This design was run with modified .lib files in place of the original ASAP7 PDK's. Gate delays, capacitances and power were changed (see the excerpt below), so these are not the results of the original ASAP7. The PDK's .lef, .gds and wire RC files are unchanged.

<file path="src/rtl/sensor_pattern_gen.sv">
// sensor_pattern_gen: drives the two photo-sensor beams (a, b) through one
// complete car passage (entry or exit) with a programmable dwell per phase.
// Optional build macro SENSOR_GEN_COUNT_EN adds a saturating occupancy counter
// that tracks completed entries minus completed exits.
module sensor_pattern_gen #(
  parameter int DWELL_W = 8,
  parameter int CNT_W   = 8
) (
  input  logic               clk,
  input  logic               reset_n,
  input  logic               start,
  input  logic               dir,
  input  logic [DWELL_W-1:0] dwell,
  input  logic               abort,
  output logic               a,
  output logic               b,
  output logic               busy,
  output logic               done
`ifdef SENSOR_GEN_COUNT_EN
  ,
  output logic [CNT_W-1:0]   occupancy
`endif
);

  typedef enum logic [2:0] {
    IDLE = 3'd0,
    P1   = 3'd1,
    P2   = 3'd2,
    P3   = 3'd3,
    GAP  = 3'd4
  } state_t;

  state_t             state, state_nx;
  logic [DWELL_W-1:0] cnt, cnt_nx;
  logic [DWELL_W-1:0] dwell_q;
  logic               dir_q, dir_nx;
  logic               accept;

  // Counter reload value: a dwell of zero still holds the phase for one cycle.
  function automatic logic [DWELL_W-1:0] load_val(input logic [DWELL_W-1:0] d);
    return (d == '0) ? '0 : d - DWELL_W'(1);
  endfunction

  // Beam pattern for a state; P1 and P3 swap with direction so that exactly
  // one beam toggles per phase step.
  function automatic logic [1:0] beams(input state_t s, input logic d);
    logic [1:0] ab;
    case (s)
      P1:      ab = d ? 2'b01 : 2'b10;
      P2:      ab = 2'b11;
      P3:      ab = d ? 2'b10 : 2'b01;
      default: ab = 2'b00;
    endcase
    return ab;
  endfunction

  // abort in IDLE masks a simultaneous start.
  assign accept = (state == IDLE) && start && !abort;

  // Next-state, dwell countdown and direction latch.
  always_comb begin
    state_nx = state;
    cnt_nx   = cnt;
    dir_nx   = dir_q;
    case (state)
      IDLE: begin
        if (accept) begin
          state_nx = P1;
          dir_nx   = dir;
          cnt_nx   = load_val(dwell);
        end
      end
      P1, P2, P3: begin
        if (abort) begin
          state_nx = IDLE;
          cnt_nx   = '0;
        end else if (cnt == '0) begin
          cnt_nx = load_val(dwell_q);
          case (state)
            P1:      state_nx = P2;
            P2:      state_nx = P3;
            default: begin
              state_nx = GAP;
              cnt_nx   = '0;
            end
          endcase
        end else begin
          cnt_nx = cnt - DWELL_W'(1);
        end
      end
      GAP:     state_nx = IDLE;
      default: state_nx = IDLE;
    endcase
  end

  // State register; outputs are decoded from the next state so they are
  // registered yet line up with the state they describe.
  always_ff @(posedge clk or negedge reset_n) begin
    if (!reset_n) begin
      state <= IDLE;
      cnt   <= '0;
      dir_q <= 1'b0;
      a     <= 1'b0;
      b     <= 1'b0;
      busy  <= 1'b0;
      done  <= 1'b0;
    end else begin
      state    <= state_nx;
      cnt      <= cnt_nx;
      dir_q    <= dir_nx;
      {a, b}   <= beams(state_nx, dir_nx);
      busy     <= (state_nx != IDLE);
      done     <= (state_nx == GAP);
    end
  end

  // Dwell is only consulted after it has been captured with an accepted start.
  always_ff @(posedge clk) begin
    if (accept) begin
      dwell_q <= dwell;
    end
  end

`ifdef SENSOR_GEN_COUNT_EN
  function automatic logic [CNT_W-1:0] sat_inc(input logic [CNT_W-1:0] v);
    return (v == '1) ? v : v + CNT_W'(1);
  endfunction

  function automatic logic [CNT_W-1:0] sat_dec(input logic [CNT_W-1:0] v);
    return (v == '0) ? v : v - CNT_W'(1);
  endfunction

  // Occupancy changes together with the done pulse; aborted runs never reach GAP.
  always_ff @(posedge clk or negedge reset_n) begin
    if (!reset_n) begin
      occupancy <= '0;
    end else if (state_nx == GAP) begin
      occupancy <= dir_q ? sat_dec(occupancy) : sat_inc(occupancy);
    end
  end
`else
  // CNT_W only sizes the occupancy counter, which this build leaves out.
  logic unused_cnt_w;
  assign unused_cnt_w = (CNT_W > 0);
`endif

endmodule

</file>
<file path="config.mk">
export PLATFORM = asap7
export DESIGN_NAME = sensor_pattern_gen
export DESIGN_NICKNAME = d
export VERILOG_FILES = /design/src/rtl/sensor_pattern_gen.sv
export SDC_FILE = /design/constraint.sdc
export NUM_CORES = 1
export LEC_CHECK = 0
export ABC_CLOCK_PERIOD_IN_PS = 335
export BUFFER_PORTS_ARGS = -buffer_cell BUFx2_ASAP7_75t_R
export CORE_MARGIN = 1
export CORE_UTILIZATION = 55
export CORNER = TC
export CTS_CLUSTER_SIZE = 30
export DETAILED_ROUTE_END_ITERATION = 10
export GPL_TIMING_DRIVEN = 0
export PLACE_DENSITY = 0.77
export SYNTH_ARGS = -nofsm -noshare
export SYNTH_HDL_FRONTEND = slang
export SYNTH_SLANG_ARGS = --single-unit
export TC_NLDM_LIB_FILES = /design/modified/asap7sc7p5t_AO_RVT_TT_nldm_211120.lib /design/modified/asap7sc7p5t_INVBUF_RVT_TT_nldm_220122.lib /design/modified/asap7sc7p5t_OA_RVT_TT_nldm_211120.lib /design/modified/asap7sc7p5t_SIMPLE_RVT_TT_nldm_211120.lib /design/modified/asap7sc7p5t_SEQ_RVT_TT_nldm_220123.lib
</file>
<file path="constraint.sdc">
# times in ps, capacitances in fF
create_clock -name clk -period 335 [get_ports clk]
set_input_delay 33.5 -clock clk [delete_from_list [all_inputs] [get_ports clk]]
set_output_delay 33.5 -clock clk [all_outputs]
set_load 0.5 [all_outputs]
</file>
<file path="asap7_excerpts/config.mk">
# Some lines of asap7/config.mk
# The design's config.mk overrides what is set with ?=.
export DONT_USE_CELLS          = *x1p*_ASAP7* *xp*_ASAP7*
export DONT_USE_CELLS          += SDF* ICG*
export IO_PLACER_H             ?= M4
export IO_PLACER_V             ?= M5
export MIN_ROUTING_LAYER       ?= M2
export MIN_CLK_ROUTING_LAYER   ?= M4
export MAX_ROUTING_LAYER       ?= M7
</file>
<file path="asap7_excerpts/tech.lef">
# Some lines of asap7/lef/asap7_tech_1x_201209.lef
LAYER M2
  TYPE ROUTING ;
  DIRECTION HORIZONTAL ;
  WIDTH 0.018 ;
  PITCH 0.045 0.036 ;
END M2
LAYER M3
  TYPE ROUTING ;
  DIRECTION VERTICAL ;
  PITCH 0.036 ;
  WIDTH 0.018 ;
END M3
LAYER M4
  TYPE ROUTING ;
  DIRECTION HORIZONTAL ;
  PITCH 0.048 ;
  WIDTH 0.024 ;
END M4
LAYER M5
  TYPE ROUTING ;
  DIRECTION VERTICAL ;
  PITCH 0.048 ;
  WIDTH 0.024 ;
END M5
LAYER M6
  TYPE ROUTING ;
  DIRECTION HORIZONTAL ;
  PITCH 0.064 ;
  WIDTH 0.032 ;
END M6
LAYER M7
  TYPE ROUTING ;
  DIRECTION VERTICAL ;
  PITCH 0.064 ;
  WIDTH 0.032 ;
  TYPE ROUTING ;
  DIRECTION VERTICAL ;
END M7
# Some lines of asap7/lef/asap7sc7p5t_28_R_1x_220121a.lef
SITE asap7sc7p5t
  CLASS CORE ;
  SIZE 0.054 BY 0.270 ;
END asap7sc7p5t
</file>
<file path="asap7_excerpts/setRC.tcl">
# Some lines of asap7/setRC.tcl
# Resistance in kohm and capacitance in fF, per um of wire. Final timing uses extracted values instead.
set_layer_rc -layer M2 -resistance 4.62311E-02 -capacitance 1.84542E-01
set_layer_rc -layer M3 -resistance 3.63251E-02 -capacitance 1.53955E-01
set_layer_rc -layer M4 -resistance 2.03083E-02 -capacitance 1.89434E-01
set_layer_rc -layer M5 -resistance 1.93005E-02 -capacitance 1.71593E-01
set_layer_rc -layer M6 -resistance 1.18619E-02 -capacitance 1.76146E-01
set_layer_rc -layer M7 -resistance 1.25311E-02 -capacitance 1.47030E-01
set_wire_rc -signal -resistance 3.23151E-02 -capacitance 1.73323E-01
set_wire_rc -clock -resistance 5.13971E-02 -capacitance 1.44549E-01
</file>
<file path="asap7_excerpts/modified/cells.lib">
/* Modified .lib (not the original ASAP7 values) */
/* An excerpt, not the whole library; the values are the modified ones that the flow read. Cells:
   for some kinds of gate, the type with the most instances after synthesis of the first run. It
   also covers part of the worst setup path after layout of the first run. Delay tables are given
   for some arcs of that path, cut to the rows and columns near its slews and loads. Where several
   tables fit an arc's edges, the slowest sets its delay; tables that set no delay on this path are
   left out. The other tables are samples, cut to their first index points. All files have the units
   and conditions of the first. Everything else is left out. */
/* /design/modified/asap7sc7p5t_AO_RVT_TT_nldm_211120.lib (modified) */
library (asap7sc7p5t_AO_RVT_TT_nldm_211120) {
  delay_model : table_lookup;
  capacitive_load_unit (1,ff);
  leakage_power_unit : "1pW";
  time_unit : "1ps";
  voltage_unit : "1V";
  nom_voltage : 0.7;
  lu_table_template (delay_template_7x7_x1) {
    variable_1 : input_net_transition;
    variable_2 : total_output_net_capacitance;
  }
  power_lut_template (power_template_7x7_x1) {
    variable_1 : input_transition_time;
    variable_2 : total_output_net_capacitance;
  }
  cell (AO21x1_ASAP7_75t_R) {
    area : 0.08748;
    leakage_power () {
      value : 89.7864;
    }
    pin (Y) {
      direction : output;
      function : "(A1 * A2) + (B)";
      timing () {
        related_pin : "A2";
        timing_sense : positive_unate;
        timing_type : combinational;
        cell_fall (delay_template_7x7_x1) {
          index_1 ("20, 40");
          index_2 ("1.44, 2.88, 5.76, 11.52");
          values ( \
            "19.4993, 23.3602, 30.5156, 44.4349", \
            "23.2487, 27.2441, 34.4204, 48.2786" \
          );
        }
      }
      internal_power () {
        related_pin : "B";
        when : "(!A1 * !A2)";
        rise_power (power_template_7x7_x1) {
          index_1 ("5, 10");
          index_2 ("0.72, 1.44, 2.88");
          values ( \
            "0.0707504, 0.0735882, 0.0759115", \
            "0.0678384, 0.0705159, 0.0729246" \
          );
        }
      }
    }
    pin (A1) {
      direction : input;
      capacitance : 0.733953;
    }
    pin (A2) {
      direction : input;
      capacitance : 0.752426;
    }
    pin (B) {
      direction : input;
      capacitance : 0.753373;
    }
  }
}
/* /design/modified/asap7sc7p5t_INVBUF_RVT_TT_nldm_220122.lib (modified) */
library (asap7sc7p5t_INVBUF_RVT_TT_nldm_211120) {
  lu_table_template (delay_template_7x7_x1) {
    variable_1 : input_net_transition;
    variable_2 : total_output_net_capacitance;
  }
  cell (BUFx2_ASAP7_75t_R) {
    area : 0.0729;
    leakage_power () {
      value : 80.4913;
    }
    pin (Y) {
      direction : output;
      function : "A";
      timing () {
        related_pin : "A";
        timing_sense : positive_unate;
        timing_type : combinational;
        cell_rise (delay_template_7x7_x1) {
          index_1 ("10, 20, 40");
          index_2 ("5.76, 11.52");
          values ( \
            "21.2857, 29.9163", \
            "23.6513, 32.2799", \
            "27.8422, 36.5077" \
          );
        }
      }
    }
    pin (A) {
      direction : input;
      capacitance : 0.571679;
    }
  }
  cell (INVx1_ASAP7_75t_R) {
    area : 0.04374;
    leakage_power () {
      value : 26.6026;
    }
    pin (Y) {
      direction : output;
      function : "!A";
      timing () {
        related_pin : "A";
        timing_sense : negative_unate;
        timing_type : combinational;
        cell_rise (delay_template_7x7_x1) {
          index_1 ("20, 40");
          index_2 ("2.88, 5.76, 11.52");
          values ( \
            "15.8735, 24.3431, 41.2814", \
            "21.1771, 29.9714, 46.8847" \
          );
        }
      }
    }
    pin (A) {
      direction : input;
      capacitance : 0.626127;
    }
  }
}
/* /design/modified/asap7sc7p5t_OA_RVT_TT_nldm_211120.lib (modified) */
library (asap7sc7p5t_OA_RVT_TT_nldm_211120) {
  lu_table_template (delay_template_7x7_x1) {
    variable_1 : input_net_transition;
    variable_2 : total_output_net_capacitance;
  }
  cell (OAI21x1_ASAP7_75t_R) {
    area : 0.11664;
    leakage_power () {
      value : 110.667;
    }
    pin (Y) {
      direction : output;
      function : "(!A1 * !A2) + (!B)";
    }
    pin (A1) {
      direction : input;
      capacitance : 1.54624;
    }
    pin (A2) {
      direction : input;
      capacitance : 1.32397;
    }
    pin (B) {
      direction : input;
      capacitance : 1.73846;
    }
  }
  cell (OAI22x1_ASAP7_75t_R) {
    area : 0.1458;
    pin (Y) {
      direction : output;
      function : "(!A1 * !A2) + (!B1 * !B2)";
      timing () {
        related_pin : "B1";
        timing_sense : negative_unate;
        timing_type : combinational;
        when : "(A1 * A2 * !B2)";
        cell_rise (delay_template_7x7_x1) {
          index_1 ("10, 20");
          index_2 ("0.72, 1.44, 2.88");
          values ( \
            "9.85325, 11.9305, 16.058", \
            "11.7323, 13.8575, 18.0084" \
          );
        }
      }
    }
    pin (A1) {
      direction : input;
      capacitance : 1.48768;
    }
    pin (A2) {
      direction : input;
      capacitance : 1.6794;
    }
    pin (B1) {
      direction : input;
      capacitance : 1.36046;
    }
    pin (B2) {
      direction : input;
      capacitance : 1.55929;
    }
  }
}
/* /design/modified/asap7sc7p5t_SIMPLE_RVT_TT_nldm_211120.lib (modified) */
library (asap7sc7p5t_SIMPLE_RVT_TT_nldm_211120) {
  lu_table_template (delay_template_7x7_x1) {
    variable_1 : input_net_transition;
    variable_2 : total_output_net_capacitance;
  }
  power_lut_template (power_template_7x7_x1) {
    variable_1 : input_transition_time;
    variable_2 : total_output_net_capacitance;
  }
  cell (AND3x1_ASAP7_75t_R) {
    area : 0.08748;
    leakage_power () {
      value : 74.5624;
    }
    pin (Y) {
      direction : output;
      function : "(A * B * C)";
      timing () {
        related_pin : "A";
        timing_sense : positive_unate;
        timing_type : combinational;
        cell_rise (delay_template_7x7_x1) {
          index_1 ("5, 10, 20");
          index_2 ("0.72, 1.44, 2.88");
          values ( \
            "14.8942, 17.4662, 21.8649", \
            "15.7753, 18.3795, 22.7276", \
            "17.7243, 20.2536, 24.6446" \
          );
        }
      }
    }
    pin (A) {
      direction : input;
      capacitance : 0.754886;
    }
    pin (B) {
      direction : input;
      capacitance : 0.707859;
    }
    pin (C) {
      direction : input;
      capacitance : 0.706931;
    }
  }
  cell (NAND2x1_ASAP7_75t_R) {
    area : 0.08748;
    leakage_power () {
      value : 54.7413;
    }
    pin (Y) {
      direction : output;
      function : "(!A) + (!B)";
      timing () {
        related_pin : "A";
        timing_sense : negative_unate;
        timing_type : combinational;
        cell_rise (delay_template_7x7_x1) {
          index_1 ("5, 10, 20");
          index_2 ("0.72, 1.44, 2.88");
          values ( \
            "5.29232, 6.80406, 9.75263", \
            "6.16717, 7.72854, 10.6673", \
            "8.03286, 9.5648, 12.5399" \
          );
        }
      }
    }
    pin (A) {
      direction : input;
      capacitance : 1.03969;
    }
    pin (B) {
      direction : input;
      capacitance : 1.03985;
    }
  }
  cell (NOR2x1_ASAP7_75t_R) {
    area : 0.08748;
    leakage_power () {
      value : 45.9552;
    }
    pin (Y) {
      direction : output;
      function : "(!A * !B)";
      timing () {
        related_pin : "B";
        timing_sense : negative_unate;
        timing_type : combinational;
        cell_fall (delay_template_7x7_x1) {
          index_1 ("20, 40");
          index_2 ("0.72, 1.44, 2.88");
          values ( \
            "10.9812, 13.9441, 18.675", \
            "14.3616, 18.3999, 24.632" \
          );
        }
      }
      internal_power () {
        related_pin : "B";
        rise_power (power_template_7x7_x1) {
          index_1 ("5, 10, 20");
          index_2 ("0.72, 1.44, 2.88");
          values ( \
            "0.207554, 0.211621, 0.214544", \
            "0.200973, 0.207232, 0.208969", \
            "0.196455, 0.199791, 0.203496" \
          );
        }
      }
    }
    pin (A) {
      direction : input;
      capacitance : 1.15156;
    }
    pin (B) {
      direction : input;
      capacitance : 1.16976;
    }
  }
  cell (OR2x2_ASAP7_75t_R) {
    area : 0.08748;
    leakage_power () {
      value : 87.1079;
    }
    pin (Y) {
      direction : output;
      function : "(A) + (B)";
    }
    pin (A) {
      direction : input;
      capacitance : 0.552322;
    }
    pin (B) {
      direction : input;
      capacitance : 0.567633;
    }
  }
  cell (OR4x1_ASAP7_75t_R) {
    area : 0.10206;
    pin (Y) {
      direction : output;
      function : "(A) + (B) + (C) + (D)";
      timing () {
        related_pin : "C";
        timing_sense : positive_unate;
        timing_type : combinational;
        cell_fall (delay_template_7x7_x1) {
          index_1 ("10, 20");
          index_2 ("1.44, 2.88, 5.76");
          values ( \
            "39.4491, 45.7916, 56.3849", \
            "41.4044, 47.7298, 58.3332" \
          );
        }
      }
    }
    pin (A) {
      direction : input;
      capacitance : 0.649831;
    }
    pin (B) {
      direction : input;
      capacitance : 0.601522;
    }
    pin (C) {
      direction : input;
      capacitance : 0.597077;
    }
    pin (D) {
      direction : input;
      capacitance : 0.618283;
    }
  }
  cell (TIEHIx1_ASAP7_75t_R) {
    area : 0.04374;
    leakage_power () {
      value : 0.648856;
    }
    pin (H) {
      direction : output;
      function : "1";
    }
  }
  cell (XNOR2x2_ASAP7_75t_R) {
    area : 0.16038;
    leakage_power () {
      value : 144.288;
    }
    pin (Y) {
      direction : output;
      function : "(A * B) + (!A * !B)";
      timing () {
        related_pin : "A";
        timing_sense : positive_unate;
        timing_type : combinational;
        when : "B";
        cell_rise (delay_template_7x7_x1) {
          index_1 ("5, 10");
          index_2 ("1.44, 2.88, 5.76");
          values ( \
            "16.7581, 19.5862, 24.4431", \
            "17.6417, 20.4695, 25.3273" \
          );
        }
      }
    }
    pin (A) {
      direction : input;
      capacitance : 1.06019;
    }
    pin (B) {
      direction : input;
      capacitance : 1.02498;
    }
  }
}
/* /design/modified/asap7sc7p5t_SEQ_RVT_TT_nldm_220123.lib (modified) */
library (asap7sc7p5t_SEQ_RVT_TT_nldm_220123) {
  lu_table_template (delay_template_7x7) {
    variable_1 : input_net_transition;
    variable_2 : total_output_net_capacitance;
  }
  power_lut_template (passive_power_template_7x1) {
    variable_1 : input_transition_time;
  }
  cell (DFFASRHQNx1_ASAP7_75t_R) {
    area : 0.37908;
    leakage_power () {
      value : 297.212;
    }
    pin (QN) {
      direction : output;
      function : "IQN";
      timing () {
        related_pin : "CLK";
        timing_sense : non_unate;
        timing_type : rising_edge;
        cell_rise (delay_template_7x7) {
          index_1 ("20, 40, 80");
          index_2 ("0.72, 1.44, 2.88");
          values ( \
            "46.7839, 51.1017, 58.1779", \
            "51.4145, 55.7191, 62.8044", \
            "57.9668, 62.2782, 69.3635" \
          );
        }
      }
    }
    pin (CLK) {
      direction : input;
      capacitance : 0.703606;
      internal_power () {
        when : "(!D * !RESETN * !SETN * !QN)";
        rise_power (passive_power_template_7x1) {
          index_1 ("5, 10");
          values ( \
            "0.178899, 0.176952" \
          );
        }
      }
    }
    pin (D) {
      direction : input;
      capacitance : 0.853752;
    }
    pin (RESETN) {
      direction : input;
      capacitance : 1.12448;
    }
    pin (SETN) {
      direction : input;
      capacitance : 1.64076;
    }
    ff (IQN,IQNN) {
      clear : "!SETN";
      clocked_on : "CLK";
      next_state : "!D";
      preset : "!RESETN";
    }
  }
}
</file>
The following results are with the modified .lib, not the original.
; Use of the excerpt's cells after synthesis of the first run
[synth_cells_by_type]
columns = lib_cell, n, area_um2
row1 = NOR2x1, 19, 1.662
row2 = INVx1, 18, 0.787
row3 = AO21x1, 16, 1.400
row4 = DFFASRHQNx1, 15, 5.686
row5 = BUFx2, 10, 0.729
row6 = AND3x1, 9, 0.787
row7 = NAND2x1, 8, 0.700
row8 = XNOR2x2, 6, 0.962
row9 = OR2x2, 6, 0.525
row10 = OAI21x1, 4, 0.467
row11 = OAI22x1, 2, 0.292
row12 = OR4x1, 2, 0.204
row13 = TIEHIx1, 1, 0.044
row14 = other types (19), 60, 8.602
row15 = total, 176, 22.847

; Slew, load and delay along the final worst setup path of the first run
; Loads are pin plus wire capacitance. Wire resistance can move a delay away from a plain table lookup.
[layout_launch]
kind = register to register
launch_clk_at_ps = 39.7
[layout_path_arcs]
columns = lib_cell, arc, edges, wire_delay_in_ps, in_slew_ps, fanout, load_cap_fF, arc_delay_ps, out_arrival_ps
row1 = DFFASRHQNx1, CLK -> QN, rise -> rise, 0.0, 38.2, 1, 0.58, 50.2, 89.9
row2 = BUFx2, A -> Y, rise -> rise, 0.0, 14.3, 10, 8.65, 25.8, 115.7
row3 = INVx1, A -> Y, rise -> fall, 1.5, 33.4, 3, 2.17, 14.5, 131.8
row4 = OR4x1, C -> Y, fall -> fall, 0.2, 17.1, 3, 2.66, 46.0, 178.0
row5 = AO21x1, A2 -> Y, fall -> fall, 0.4, 27.0, 3, 3.48, 26.1, 204.5
row6 = INVx1, A -> Y, fall -> rise, 0.1, 21.4, 3, 3.94, 19.2, 223.8
row7 = NOR2x1, B -> Y, rise -> fall, 0.3, 29.7, 1, 1.44, 16.0, 240.1
row8 = OAI22x1, B1 -> Y, fall -> rise, 0.1, 16.4, 1, 0.97, 11.8, 252.0
[layout_capture]
arrival_ps = 252.1
t_required_ps = 363.4
setup_slack_ps = 111.3

The following results are with the modified .lib, not the original.
==> impl_metrics.prom, run 1 <==
# TYPE chip_impl_metric gauge
chip_impl_metric{name="post_synth_fa_ha_maj_area_fraction",unit="%"} 0
chip_impl_metric{name="report.final.hold_viol_count",unit=""} 0
chip_impl_info{name="cts_tree",value="built"} 1
chip_impl_metric{name="power.internal",unit="mW"} 0.115
chip_impl_metric{name="final_routed_wirelength",unit="um"} 384
chip_impl_metric{name="cp_data_arrival_time",unit="ps"} 252
chip_impl_metric{name="detailed_router_iteration_count_before_antenna_repair",unit=""} 2
chip_impl_metric{name="complex_gate_fraction_of_the_synthesized_area",unit="%"} 24.6
chip_impl_metric{name="timing.final.max_slew_violations",unit=""} 0
chip_impl_metric{name="drtIter0Drc",unit=""} 49
chip_impl_info{name="setup.worst_path.class",value="flip-flop to flip-flop"} 1
chip_impl_metric{name="fin_skew",unit="ps"} 4.69
chip_impl_metric{name="syn_to_final_growth",unit="%"} 15.0
chip_impl_info{name="cp-end-kind",value="flip-flop"} 1
chip_impl_metric{name="post_synthesis_average_cell_area",unit="sq um"} 0.130
chip_impl_metric{name="synth_cell_types",unit=""} 32
chip_impl_metric{name="synth.yosys.warnings",unit=""} 1
chip_impl_metric{name="netlist.area_leader.share",unit="%"} 24.9
chip_impl_metric{name="htreeDepth",unit=""} 1
chip_impl_metric{name="number_of_buffers_inserted_by_port_buffering",unit=""} 15
chip_impl_metric{name="clk_transition_reported_paths",unit="ps"} 39
chip_impl_metric{name="synthesis.area",unit="sq um"} 22.8
chip_impl_metric{name="seq_power_share",unit="%"} 33.5
chip_impl_info{name="netlist_top_cells_area",value="DFFASRHQNx1 25%, DFFHQNx1 10%, NOR2x1 7.3%"} 1
chip_impl_metric{name="fillCellCount",unit=""} 225
chip_impl_metric{name="via_count_of_the_first_global_routing_pass",unit=""} 1544
chip_impl_metric{name="initial_utilization",unit="%"} 57.7
chip_impl_metric{name="route.detailed.drc",unit=""} 0
chip_impl_info{name="largest_family_of_logic_cells_by_synthesized_area",value="simple AND/OR/NAND/NOR gates"} 1
chip_impl_info{name="top_cell_types_by_occurrence_after_synthesis",value="19 x NOR2x1, 18 x INVx1, 16 x AO21x1, 15 x DFFASRHQNx1, 10 x BUFx2"} 1
chip_impl_metric{name="grt_first_pass_wirelength",unit="um"} 661
chip_impl_info{name="synth_top_flop_cell",value="DFFASRHQNx1"} 1
chip_impl_info{name="grt_setup_unrepaired",value="no"} 1
chip_impl_metric{name="pin_count_of_the_biggest_net_entering_global_routing",unit=""} 16
chip_impl_metric{name="power.share.switching",unit="%"} 50.4
chip_impl_info{name="worst_hold_path_type",value="input port to flip-flop"} 1
chip_impl_metric{name="max_freq",unit="GHz"} 4.47
chip_impl_metric{name="dr_total_vias",unit=""} 1639
chip_impl_metric{name="power.share.combinational",unit="%"} 48.4
chip_impl_metric{name="diodes",unit=""} 0
chip_impl_metric{name="final.setup.tns",unit="ps"} 0
chip_impl_metric{name="layout-drive-gt1-share",unit="%"} 28.6
chip_impl_metric{name="setup_violations",unit=""} 0
chip_impl_metric{name="gp_routability_congestion",unit=""} 0.507
chip_impl_info{name="cts_root_buffer",value="BUFx2"} 1
chip_impl_metric{name="reg2reg_depth",unit=""} 7
chip_impl_metric{name="crit_path_max_fo",unit=""} 10
chip_impl_metric{name="vdd_ir_drop_max",unit="mV"} 3.28
chip_impl_metric{name="synth-xor-area-share",unit="%"} 5.62
chip_impl_metric{name="cts_repair_resize_count",unit=""} 0
chip_impl_metric{name="tightest_slew",unit="ps"} 70.0
chip_impl_metric{name="switching_power",unit="mW"} 0.117
chip_impl_metric{name="rows",unit=""} 23
chip_impl_metric{name="dp.final_hpwl",unit="um"} 319
chip_impl_metric{name="timing.hold.worst_path_depth",unit=""} 2
chip_impl_metric{name="fin_hold_ws",unit="ps"} 3.51
chip_impl_info{name="status",value="completed"} 1
chip_impl_info{name="critPathLaunchType",value="flip-flop"} 1
chip_impl_metric{name="slew_headroom",unit="%"} 78.1
chip_impl_metric{name="detail_route.vias_per_cell",unit=""} 6.40
chip_impl_metric{name="power_density_over_cell_area",unit="nW/um^2"} 8830
chip_impl_metric{name="final_antenna_net_count",unit=""} 0
chip_impl_metric{name="cts_buffer_count",unit=""} 3
chip_impl_metric{name="total_leakage_power",unit="nW"} 13.1
chip_impl_metric{name="post_layout_minimum_cycle_time",unit="ps"} 224
chip_impl_metric{name="clk_pwr_share",unit="%"} 18.0
chip_impl_metric{name="die-width",unit="um"} 8.45
chip_impl_metric{name="synth_sequential_area_ratio",unit="%"} 35.1
chip_impl_metric{name="die-height",unit="um"} 8.45
chip_impl_metric{name="grt_overflow_total",unit=""} 0
chip_impl_metric{name="final_cycle_share",unit="%"} 66.8
chip_impl_info{name="synth_area_leader_cell",value="DFFASRHQNx1"} 1
chip_impl_metric{name="detail_route.wl_per_cell",unit="um"} 1.50
chip_impl_metric{name="clock_tree.buffer_depth",unit=""} 2
chip_impl_metric{name="worst_skew_pair.late_latency",unit="ps"} 41
chip_impl_metric{name="floorplan.core_area",unit="sq um"} 39.6
chip_impl_metric{name="post_synth_and_or_nand_nor_area_fraction",unit="%"} 27.2
chip_impl_metric{name="nNetsFinal",unit=""} 224
chip_impl_metric{name="grt.total_usage",unit="%"} 7.29
chip_impl_metric{name="postSynthRegisterBits",unit=""} 23
chip_impl_metric{name="top_level_ports",unit=""} 17
chip_impl_metric{name="cap_viol_max_count",unit=""} 0
chip_impl_metric{name="die_area",unit="sq um"} 71.3
chip_impl_metric{name="clock_sink_count",unit=""} 23
chip_impl_metric{name="synthCells",unit=""} 176
chip_impl_metric{name="critPathRequiredTime",unit="ps"} 363
chip_impl_metric{name="synthArstFlopShare",unit="%"} 65.2
chip_impl_info{name="synth_most_common_cell",value="NOR2x1"} 1
-- per-layer routing --
layer / wire [um] / GRT usage [%] / vias up
M1: - / - / 667
M2: 148 / 17.4 / 866
M3: 187 / 14.0 / 95
M4: 37 / 1.98 / 11
M5: 10 / 2.27 / 0
M6: 0 / 0 / 0
M7: 0 / 0 / -
-- flip-flops by register name, summed over array words and instances, names as in the netlist --
signal,cells
a,1
dwell_q,8
cnt,8
busy,1
done,1
state,2
b,1
dir_q,1
-- stage by stage --
| step | utilization, % | setup WS [ps] | area [sq um] | power, mW | cells |
|---|---|---|---|---|---|
| 6_report | 66.4 | 111 | 26.3 | 0.232 | 256 |
| 5_1_grt | 66.4 | 103 | 26.3 | 0.241 | 256 |
| 4_1_cts | 66.4 | 113 | 26.3 | 0.233 | 256 |
| 3_5_place_dp | 65.4 | 87.4 | 25.9 | 0.192 | 251 |
| 3_3_place_gp | 65.4 | 88.8 | 25.9 | 0.189 | 251 |
| 2_1_floorplan | - | 106 | 23.5 | 0.176 | 190 |
-- kinds of logic (layout without fill, tap and decap cells) --
logic type / Yosys count / in the layout
buffers and inverters: 29 / 49
flip-flops: 23 / 23
AO/OA/AOI/OAI: 48 / 48
AND/OR/NAND/NOR: 67 / 67
XOR/XNOR: 8 / 8
other: 1 / 15
-- worst max-delay path, stage by stage, from the launching register on --
cell and delay (ps):
DFFASRHQNx1 50, BUFx2 26, INVx1 15, OR4x1 46, AO21x1 26, INVx1 19, NOR2x1 16, OAI22x1 12
-- final timing paths --
kind,to,slack [ps],start
worst min-delay path,dwell_q[0]$_DFFE_PP_,4,dwell[0]
worst max register to register,a$_DFF_PN0_,111,done$_DFF_PN0_
worst min register to register,b$_DFF_PN0_,58,dir_q$_DFF_PN0_
max in group asynchronous,cnt[0]$_DFFE_PN0P_,308,reset_n
worst max-delay path,a$_DFF_PN0_,111,done$_DFF_PN0_
min in group asynchronous,state[1]$_DFF_PN0_,5,reset_n
-- timing repair --
item | CTS | global route
hold buffers | 1 | 0
setup buffers | 0 | 0
endpoints found under the hold margin | 15 | 0
-- cells in the final DEF, fill, tap and decap left out --
cell type	n
AND3x1	9
AO221x2	1
BUFx3	1
NAND2x1	8
XOR2x2	2
DFFASRHQNx1	15
TIEHIx1	15
AO32x1	1
OA211x2	1
OR2x2	6
OR5x1	1
OAI22x1	2
AOI211x1	1
AO21x1	16
INVx1	18
DFFHQNx1	8
BUFx6f	1
AO221x1	5
NOR2x1	19
AND4x1	6
OA21x2	4
OAI21x1	4
XNOR2x2	6
OA31x2	2
NOR3x1	1
OR4x2	1
AND5x1	4
AOI21x1	9
OR3x1	4
BUFx2	29
AND2x2	6
OR4x1	2
AO22x1	2
-- power by group through the flow --
stage / clock (mW) / combinational, mW / sequential [mW]
6_report: 0.0419 / 0.112 / 0.0778
5_1_grt: 0.0444 / 0.118 / 0.0794
4_1_cts: 0.0425 / 0.112 / 0.0780
3_5_place_dp: 0 / 0.112 / 0.0798
3_3_place_gp: 0 / 0.110 / 0.0795
2_1_floorplan: 0 / 0.0978 / 0.0778
-- cell type report --
cell class              instances  area (sq um)  area share [%]
multi-input cells             123          13.1            49.9
flip-flops and latches         23          8.02            30.5
well taps                      46          1.34            5.11
repair buffers                 16          1.17            4.44
plain buffers                  11         0.875            3.33
inverters                      18         0.787            3.00
tie cells                      15         0.656            2.50
clock buffers                   4         0.306            1.17
No activity file was read; power rests on OpenSTA's default activity.
==> inputs of run 2 (changes only) <==
ABC_AREA = 1   (was unset)
ABC_CLOCK_PERIOD_IN_PS = 191   (was 335)
CORE_UTILIZATION = 54   (was 55)
PLACE_DENSITY = 0.78   (was 0.77)
clock period = 191 ps   (was 335 ps; I/O delays follow)
The following results are with the modified .lib, not the original.
==> impl_metrics.prom, run 2 <==
# TYPE chip_impl_metric gauge
chip_impl_metric{name="total_leakage_power",unit="nW"} 17.2
chip_impl_info{name="cp-end-kind",value="flip-flop"} 1
chip_impl_metric{name="report.final.hold_viol_count",unit=""} 3
chip_impl_info{name="critPathLaunchType",value="flip-flop"} 1
chip_impl_metric{name="floorplan.core_area",unit="sq um"} 49.7
chip_impl_info{name="synth_most_common_cell",value="NAND2x1"} 1
chip_impl_info{name="top_cell_types_by_occurrence_after_synthesis",value="93 x NAND2x1, 35 x INVx1, 19 x NAND3x1, 15 x DFFASRHQNx1"} 1
chip_impl_metric{name="worst_skew_pair.late_latency",unit="ps"} 43
chip_impl_metric{name="reg2reg_depth",unit=""} 7
chip_impl_info{name="setup.worst_path.class",value="flip-flop to flip-flop"} 1
chip_impl_metric{name="grt_first_pass_wirelength",unit="um"} 704
chip_impl_metric{name="dp.cells",unit=""} 316
chip_impl_info{name="status",value="finished, violations left"} 1
chip_impl_metric{name="vdd_ir_drop_max",unit="mV"} 3.67
chip_impl_metric{name="postSynthRegisterBits",unit=""} 23
chip_impl_metric{name="clock_sink_count",unit=""} 23
chip_impl_metric{name="die-width",unit="um"} 9.13
chip_impl_metric{name="route.detailed.drc",unit=""} 0
chip_impl_info{name="violations",value="negative hold slack"} 1
chip_impl_info{name="layout_commonest_cell",value="NAND2x1"} 1
chip_impl_metric{name="finish.cell_count_without_fillers",unit=""} 353
chip_impl_metric{name="htreeDepth",unit=""} 1
chip_impl_metric{name="dr_total_vias",unit=""} 1867
chip_impl_metric{name="layout-drive-gt1-share",unit="%"} 32.2
chip_impl_metric{name="clock_tree.buffer_depth",unit=""} 2
chip_impl_metric{name="synthArstFlopShare",unit="%"} 65.2
chip_impl_metric{name="multi_input_area",unit="sq um"} 17.1
chip_impl_metric{name="final_antenna_net_count",unit=""} 0
chip_impl_metric{name="detail_route.vias_per_cell",unit=""} 5.29
chip_impl_metric{name="gp_routability_congestion",unit=""} 0.489
chip_impl_metric{name="power.total",unit="mW"} 0.442
chip_impl_metric{name="die-height",unit="um"} 9.13
chip_impl_metric{name="slew_headroom",unit="%"} 78.0
chip_impl_info{name="cts_tree",value="built"} 1
chip_impl_metric{name="pin_count_of_the_biggest_net_entering_global_routing",unit=""} 16
chip_impl_info{name="grt_setup_unrepaired",value="no"} 1
chip_impl_metric{name="power_density_over_cell_area",unit="nW/um^2"} 13000
chip_impl_metric{name="clk_transition_reported_paths",unit="ps"} 45
chip_impl_metric{name="post_synthesis_average_cell_area",unit="sq um"} 0.117
chip_impl_metric{name="detailed_router_iteration_count_before_antenna_repair",unit=""} 3
chip_impl_metric{name="synth_sequential_area_ratio",unit="%"} 29.2
chip_impl_metric{name="final.setup.tns",unit="ps"} 0
chip_impl_info{name="worst_hold_path_type",value="input port to asynchronous set/reset pin"} 1
chip_impl_metric{name="top_level_ports",unit=""} 17
chip_impl_metric{name="synthesis.area",unit="sq um"} 27.5
chip_impl_metric{name="grt_overflow_total",unit=""} 0
chip_impl_info{name="cts_root_buffer",value="BUFx2"} 1
chip_impl_metric{name="number_of_buffers_inserted_by_port_buffering",unit=""} 16
chip_impl_metric{name="fin_skew",unit="ps"} 6.73
chip_impl_metric{name="cp_data_arrival_time",unit="ps"} 220
chip_impl_metric{name="nNetsFinal",unit=""} 315
chip_impl_metric{name="synth.yosys.warnings",unit=""} 1
chip_impl_metric{name="synth_cell_types",unit=""} 24
chip_impl_metric{name="cap_viol_max_count",unit=""} 0
chip_impl_metric{name="fillCellCount",unit=""} 273
chip_impl_info{name="netlist_top_cells_area",value="NAND2x1 30%, DFFASRHQNx1 21%, NAND3x1 11%"} 1
chip_impl_metric{name="syn_to_final_growth",unit="%"} 23.7
chip_impl_metric{name="cts_buffer_count",unit=""} 3
chip_impl_metric{name="detail_route.wl_per_cell",unit="um"} 1.18
chip_impl_metric{name="tightest_slew",unit="ps"} 70.4
chip_impl_metric{name="netlist.area_leader.share",unit="%"} 29.6
chip_impl_metric{name="diodes",unit=""} 0
chip_impl_metric{name="timing.final.max_slew_violations",unit=""} 0
chip_impl_info{name="reg_top3",value="cnt: 8 flops, dwell_q: 8 flops, state: 2 flops"} 1
chip_impl_info{name="synth_top_flop_cell",value="DFFASRHQNx1"} 1
chip_impl_metric{name="final_cycle_share",unit="%"} 97.3
chip_impl_info{name="synth_area_leader_cell",value="NAND2x1"} 1
chip_impl_metric{name="initial_utilization",unit="%"} 55.3
chip_impl_info{name="worst_r2r_endpoint",value="b$_DFF_PN0_"} 1
chip_impl_metric{name="final_routed_wirelength",unit="um"} 417
chip_impl_metric{name="rows",unit=""} 26
chip_impl_metric{name="setup_violations",unit=""} 0
chip_impl_metric{name="via_count_of_the_first_global_routing_pass",unit=""} 1754
chip_impl_metric{name="regArea",unit="sq um"} 8.02
chip_impl_metric{name="die_area",unit="sq um"} 83.4
chip_impl_metric{name="post_layout_minimum_cycle_time",unit="ps"} 186
chip_impl_metric{name="dp.final_hpwl",unit="um"} 309
chip_impl_metric{name="synthCells",unit=""} 234
chip_impl_info{name="layout_common_cells",value="93 x NAND2x1, 34 x INVx1, 34 x BUFx2"} 1
chip_impl_metric{name="grt.total_usage",unit="%"} 6.20
chip_impl_info{name="r2r_start",value="state[1]$_DFF_PN0_"} 1
chip_impl_metric{name="drtIter0Drc",unit=""} 21
chip_impl_metric{name="fin_hold_ws",unit="ps"} -0.516
chip_impl_metric{name="crit_path_max_fo",unit=""} 10
chip_impl_metric{name="worst-r2r-setup-slack",unit="ps"} 5
chip_impl_metric{name="critPathRequiredTime",unit="ps"} 225
chip_impl_metric{name="max_freq",unit="GHz"} 5.38
run 2: how the worst max path moves through the flow:
stage                         start            endpoint  slack, ps  cells after the start
2_1_floorplan    cnt[0]$_DFFE_PN0P_      busy$_DFF_PN0_         -1                      7
3_3_place_gp     cnt[0]$_DFFE_PN0P_      busy$_DFF_PN0_        -11                      7
3_5_place_dp     cnt[0]$_DFFE_PN0P_      busy$_DFF_PN0_        -13                      7
4_1_cts        dwell_q[1]$_DFFE_PP_  cnt[4]$_DFFE_PN0P_          1                     11
5_1_grt          state[1]$_DFF_PN0_         b$_DFF_PN0_        0.2                      7
6_report         state[1]$_DFF_PN0_         b$_DFF_PN0_          5                      7
run 2: critical path: stages (launching register included):
cell and delay [ps]:
DFFASRHQNx1 62, NAND2x1 9, OR3x1 28, BUFx3 24, OAI21x1 23, BUFx3 18, NAND3x1 4, NAND2x1 6
run 2: stage by stage:
stage | worst slack (ps) | hold slack (ps) | instance area (sq um) | utilization, %
2_1_floorplan | -0.959 | 1.54 | 28.1 | -
3_3_place_gp | -11.4 | 31.4 | 30.8 | 62.0
3_5_place_dp | -13.0 | 31.7 | 30.8 | 62.0
4_1_cts | 1.47 | 0.587 | 32.7 | 65.9
5_1_grt | 0.160 | 0.771 | 34.0 | 68.5
6_report | 5.14 | -0.516 | 34.0 | 68.5
run 2: final cells by class:
type | instances | area share (%)
inverters | 40 | 5.49
repair buffers | 49 | 11.4
well taps | 52 | 4.46
clock inverters | 1 | 0.214
clock buffers | 3 | 0.643
multi-input cells | 164 | 50.2
plain buffers | 6 | 2.06
flip-flops and latches | 23 | 23.6
tie cells | 15 | 1.93
run 2: logic make-up after synthesis:
family	Yosys count	synth area share (%)
other cells	1	0.159
buf+inv	46	9.12
flops	23	29.2
simple gates	131	47.6
xor+xnor	8	4.67
compound gates	25	9.28
run 2: power by group:
| group | switching, mW | internal (mW) |
|---|---|---|
| logic | 0.152 | 0.0858 |
| clock network | 0.0627 | 0.0131 |
| registers | 0.0258 | 0.103 |
| total | 0.240 | 0.202 |
run 2: per-layer routing:
layer,wire length [um],track usage [%]
M2,166,13.5
M3,219,13.4
M4,21,1.05
M5,10,1.85
M6,0,0
M7,0,0
run 2: timing repair:
action	4_1_cts	5_1_grt
endpoints found under the setup margin	16	11
hold buffers	12	3
endpoints found under the hold margin	26	3
pin swaps	2	4
resized for setup	1	5
setup buffers	9	9
==> inputs of run 3 (changes only) <==
--- a/config.mk
+++ b/config.mk
@@ -16,2 +16,3 @@
 export GPL_TIMING_DRIVEN = 0
+export MAX_ROUTING_LAYER = M5
 export PLACE_DENSITY = 0.78
==> constraint.sdc (replaced) <==
# times in ps, capacitances in fF
create_clock -name clk -period 191 [get_ports clk]
set_input_delay 38.2 -clock clk [delete_from_list [all_inputs] [get_ports clk]]
set_output_delay 38.2 -clock clk [all_outputs]
set_load 0.5 [all_outputs]
The following results are with the modified .lib, not the original.
==> impl_metrics.prom, run 3 (synthesized netlist as in run 2, its figures left out) <==
# TYPE chip_impl_metric gauge
chip_impl_info{name="slowest_stage",value="DFFASRHQNx1"} 1
chip_impl_info{name="cp-end-kind",value="flip-flop"} 1
chip_impl_info{name="grt_setup_unrepaired",value="no"} 1
chip_impl_metric{name="top_level_ports",unit=""} 17
chip_impl_metric{name="seq_power_share",unit="%"} 29.5
chip_impl_metric{name="die-width",unit="um"} 9.13
chip_impl_metric{name="nNetsFinal",unit=""} 301
chip_impl_metric{name="power_density_over_cell_area",unit="nW/um^2"} 13300
chip_impl_metric{name="fillCellCount",unit=""} 277
chip_impl_metric{name="die-height",unit="um"} 9.13
chip_impl_metric{name="slew_headroom",unit="%"} 77.6
chip_impl_metric{name="layout-drive-gt1-share",unit="%"} 28.9
chip_impl_info{name="crit_family",value="flip-flops"} 1
chip_impl_metric{name="detailed_router_iteration_count_before_antenna_repair",unit=""} 3
chip_impl_metric{name="reg2reg_depth",unit=""} 7
chip_impl_metric{name="power.share.combinational",unit="%"} 53.5
chip_impl_metric{name="worst-r2r-setup-slack",unit="ps"} 5
chip_impl_metric{name="power.internal",unit="mW"} 0.199
chip_impl_metric{name="number_of_buffers_inserted_by_port_buffering",unit=""} 16
chip_impl_info{name="setup.worst_path.class",value="flip-flop to flip-flop"} 1
chip_impl_metric{name="final_antenna_net_count",unit=""} 0
chip_impl_metric{name="worstPathBufferInverterCount",unit=""} 2
chip_impl_metric{name="max_freq",unit="GHz"} 5.38
chip_impl_metric{name="setup_violations",unit=""} 0
chip_impl_metric{name="cap_viol_max_count",unit=""} 0
chip_impl_metric{name="drtIter0Drc",unit=""} 24
chip_impl_metric{name="cp.depth",unit=""} 7
chip_impl_metric{name="final_routed_wirelength",unit="um"} 400
chip_impl_metric{name="cts_buffer_count",unit=""} 3
chip_impl_metric{name="clock_sink_count",unit=""} 23
chip_impl_metric{name="gp_routability_congestion",unit=""} 0.535
chip_impl_metric{name="htreeDepth",unit=""} 1
chip_impl_metric{name="via_count_of_the_first_global_routing_pass",unit=""} 1706
chip_impl_metric{name="cp_data_arrival_time",unit="ps"} 219
chip_impl_metric{name="critPathRequiredTime",unit="ps"} 224
chip_impl_info{name="startpoint",value="state[1]$_DFF_PN0_"} 1
chip_impl_metric{name="grt_first_pass_wirelength",unit="um"} 680
chip_impl_metric{name="timing.final.max_slew_violations",unit=""} 0
chip_impl_metric{name="rows",unit=""} 26
chip_impl_metric{name="cp_slowest_stage_delay",unit="ps"} 61
chip_impl_info{name="worst_hold_path_type",value="input port to flip-flop"} 1
chip_impl_info{name="critPathLaunchType",value="flip-flop"} 1
chip_impl_metric{name="initial_utilization",unit="%"} 55.3
chip_impl_metric{name="detail_route.wl_per_cell",unit="um"} 1.18
chip_impl_metric{name="clk_pwr_share",unit="%"} 17.0
chip_impl_info{name="status",value="completed"} 1
chip_impl_info{name="critical_path.endpoint",value="b$_DFF_PN0_"} 1
chip_impl_info{name="reg_top3",value="cnt: 8 flops, dwell_q: 8 flops, state: 2 flops"} 1
chip_impl_metric{name="grt_overflow_total",unit=""} 0
chip_impl_metric{name="dr_total_vias",unit=""} 1800
chip_impl_metric{name="grt.total_usage",unit="%"} 7.76
chip_impl_metric{name="diodes",unit=""} 0
chip_impl_metric{name="switching_power",unit="mW"} 0.238
chip_impl_info{name="route.top_layer_used",value="M5"} 1
chip_impl_metric{name="vdd_ir_drop_max",unit="mV"} 3.66
chip_impl_metric{name="power.total",unit="mW"} 0.437
chip_impl_info{name="cts_root_buffer",value="BUFx2"} 1
chip_impl_metric{name="detail_route.vias_per_cell",unit=""} 5.31
chip_impl_metric{name="fin_ws",unit="ps"} 5.19
chip_impl_metric{name="floorplan.core_area",unit="sq um"} 49.7
chip_impl_metric{name="dp_worst_setup_slack",unit="ps"} -13.1
chip_impl_metric{name="power.share.switching",unit="%"} 54.4
chip_impl_info{name="worst_r2r_endpoint",value="b$_DFF_PN0_"} 1
chip_impl_info{name="cts_tree",value="built"} 1
chip_impl_metric{name="m4RoutedLength",unit="um"} 21
chip_impl_metric{name="clk_transition_reported_paths",unit="ps"} 44
chip_impl_metric{name="pin_count_of_the_biggest_net_entering_global_routing",unit=""} 16
chip_impl_metric{name="total_leakage_power",unit="nW"} 16.6
chip_impl_metric{name="clock_tree.buffer_depth",unit=""} 2
chip_impl_metric{name="dp.final_hpwl",unit="um"} 309
chip_impl_info{name="r2r_start",value="state[1]$_DFF_PN0_"} 1
chip_impl_info{name="layout_commonest_cell",value="NAND2x1"} 1
chip_impl_metric{name="fin_skew",unit="ps"} 6.29
chip_impl_metric{name="die_area",unit="sq um"} 83.4
chip_impl_metric{name="tightest_slew",unit="ps"} 71.6
chip_impl_metric{name="final_cycle_share",unit="%"} 97.3
chip_impl_info{name="path_cells",value="NAND2x1 -> OR3x1 -> BUFx3 -> OAI21x1 -> BUFx3 -> NAND3x1 -> NAND2x1"} 1
chip_impl_metric{name="crit_path_max_fo",unit=""} 10
chip_impl_metric{name="post_layout_minimum_cycle_time",unit="ps"} 186
chip_impl_metric{name="worst_skew_pair.late_latency",unit="ps"} 43
chip_impl_metric{name="syn_to_final_growth",unit="%"} 20.0
chip_impl_metric{name="route.detailed.drc",unit=""} 0
chip_impl_metric{name="route.m3.wl",unit="um"} 205
chip_impl_metric{name="report.final.hold_viol_count",unit=""} 0
chip_impl_metric{name="drt-m2-wl",unit="um"} 163
chip_impl_info{name="layout_common_cells",value="93 x NAND2x1, 34 x INVx1, 22 x BUFx3"} 1
chip_impl_info{name="min_from",value="dwell[7]"} 1
==> run 3: worst min-delay path by stage <==
stage	to	slack [ps]	cells after the start
after floorplan	a$_DFF_PN0_	21	0
after detailed placement	a$_DFF_PN0_	51	1
final	dwell_q[7]$_DFFE_PP_	6	2
after global placement	a$_DFF_PN0_	50	1
after global routing	dwell_q[7]$_DFFE_PP_	4	2
after CTS	dwell_q[7]$_DFFE_PP_	7	2
==> run 3: layer usage <==
| layer | global-route usage (%) | up-vias |
|---|---|---|
| M7 | - | - |
| M6 | - | 0 |
| M5 | 1.90 | 0 |
| M4 | 0.766 | 14 |
| M3 | 12.6 | 58 |
| M2 | 13.5 | 939 |
| M1 | - | 789 |
==> run 3: power groups by stage <==
stage,Combinational (mW),Clock (mW),Sequential (mW)
final,0.234,0.0745,0.129
after global routing,0.245,0.0785,0.131
after CTS,0.223,0.0751,0.129
after detailed placement,0.202,0,0.140
after global placement,0.199,0,0.139
after floorplan,0.179,0,0.137
==> run 3: area by class of cell <==
class	instances	area (sq um)	area share (%)
Multi-Input combinational cell	164	17.1	51.7
Sequential cell	23	8.02	24.3
Timing Repair Buffer	35	2.87	8.71
Inverter	40	1.87	5.66
Tap cell	52	1.52	4.60
Buffer	6	0.700	2.12
Tie cell	15	0.656	1.99
Clock buffer	3	0.219	0.663
Clock inverter	1	0.0729	0.221
==> run 3: timing repair <==
item / CTS / global route
setup buffers: 9 / 9
hold buffers: 1 / 0
setup endpoints to repair: 16 / 11
pin swaps: 2 / 4
hold endpoints to repair: 11 / 0
resized for setup: 1 / 5
==> run 3: through the flow <==
stage | instance area [sq um] | setup TNS, ps | hold slack, ps | std cells | util (%)
after floorplan | 28.1 | -0.959 | 20.6 | 248 | -
after global placement | 30.8 | -51.0 | 50.5 | 316 | 62.0
after detailed placement | 30.8 | -62.7 | 50.8 | 316 | 62.0
after CTS | 31.9 | 0 | 6.57 | 330 | 64.3
after global routing | 33.0 | 0 | 3.89 | 339 | 66.4
final | 33.0 | 0 | 5.59 | 339 | 66.4
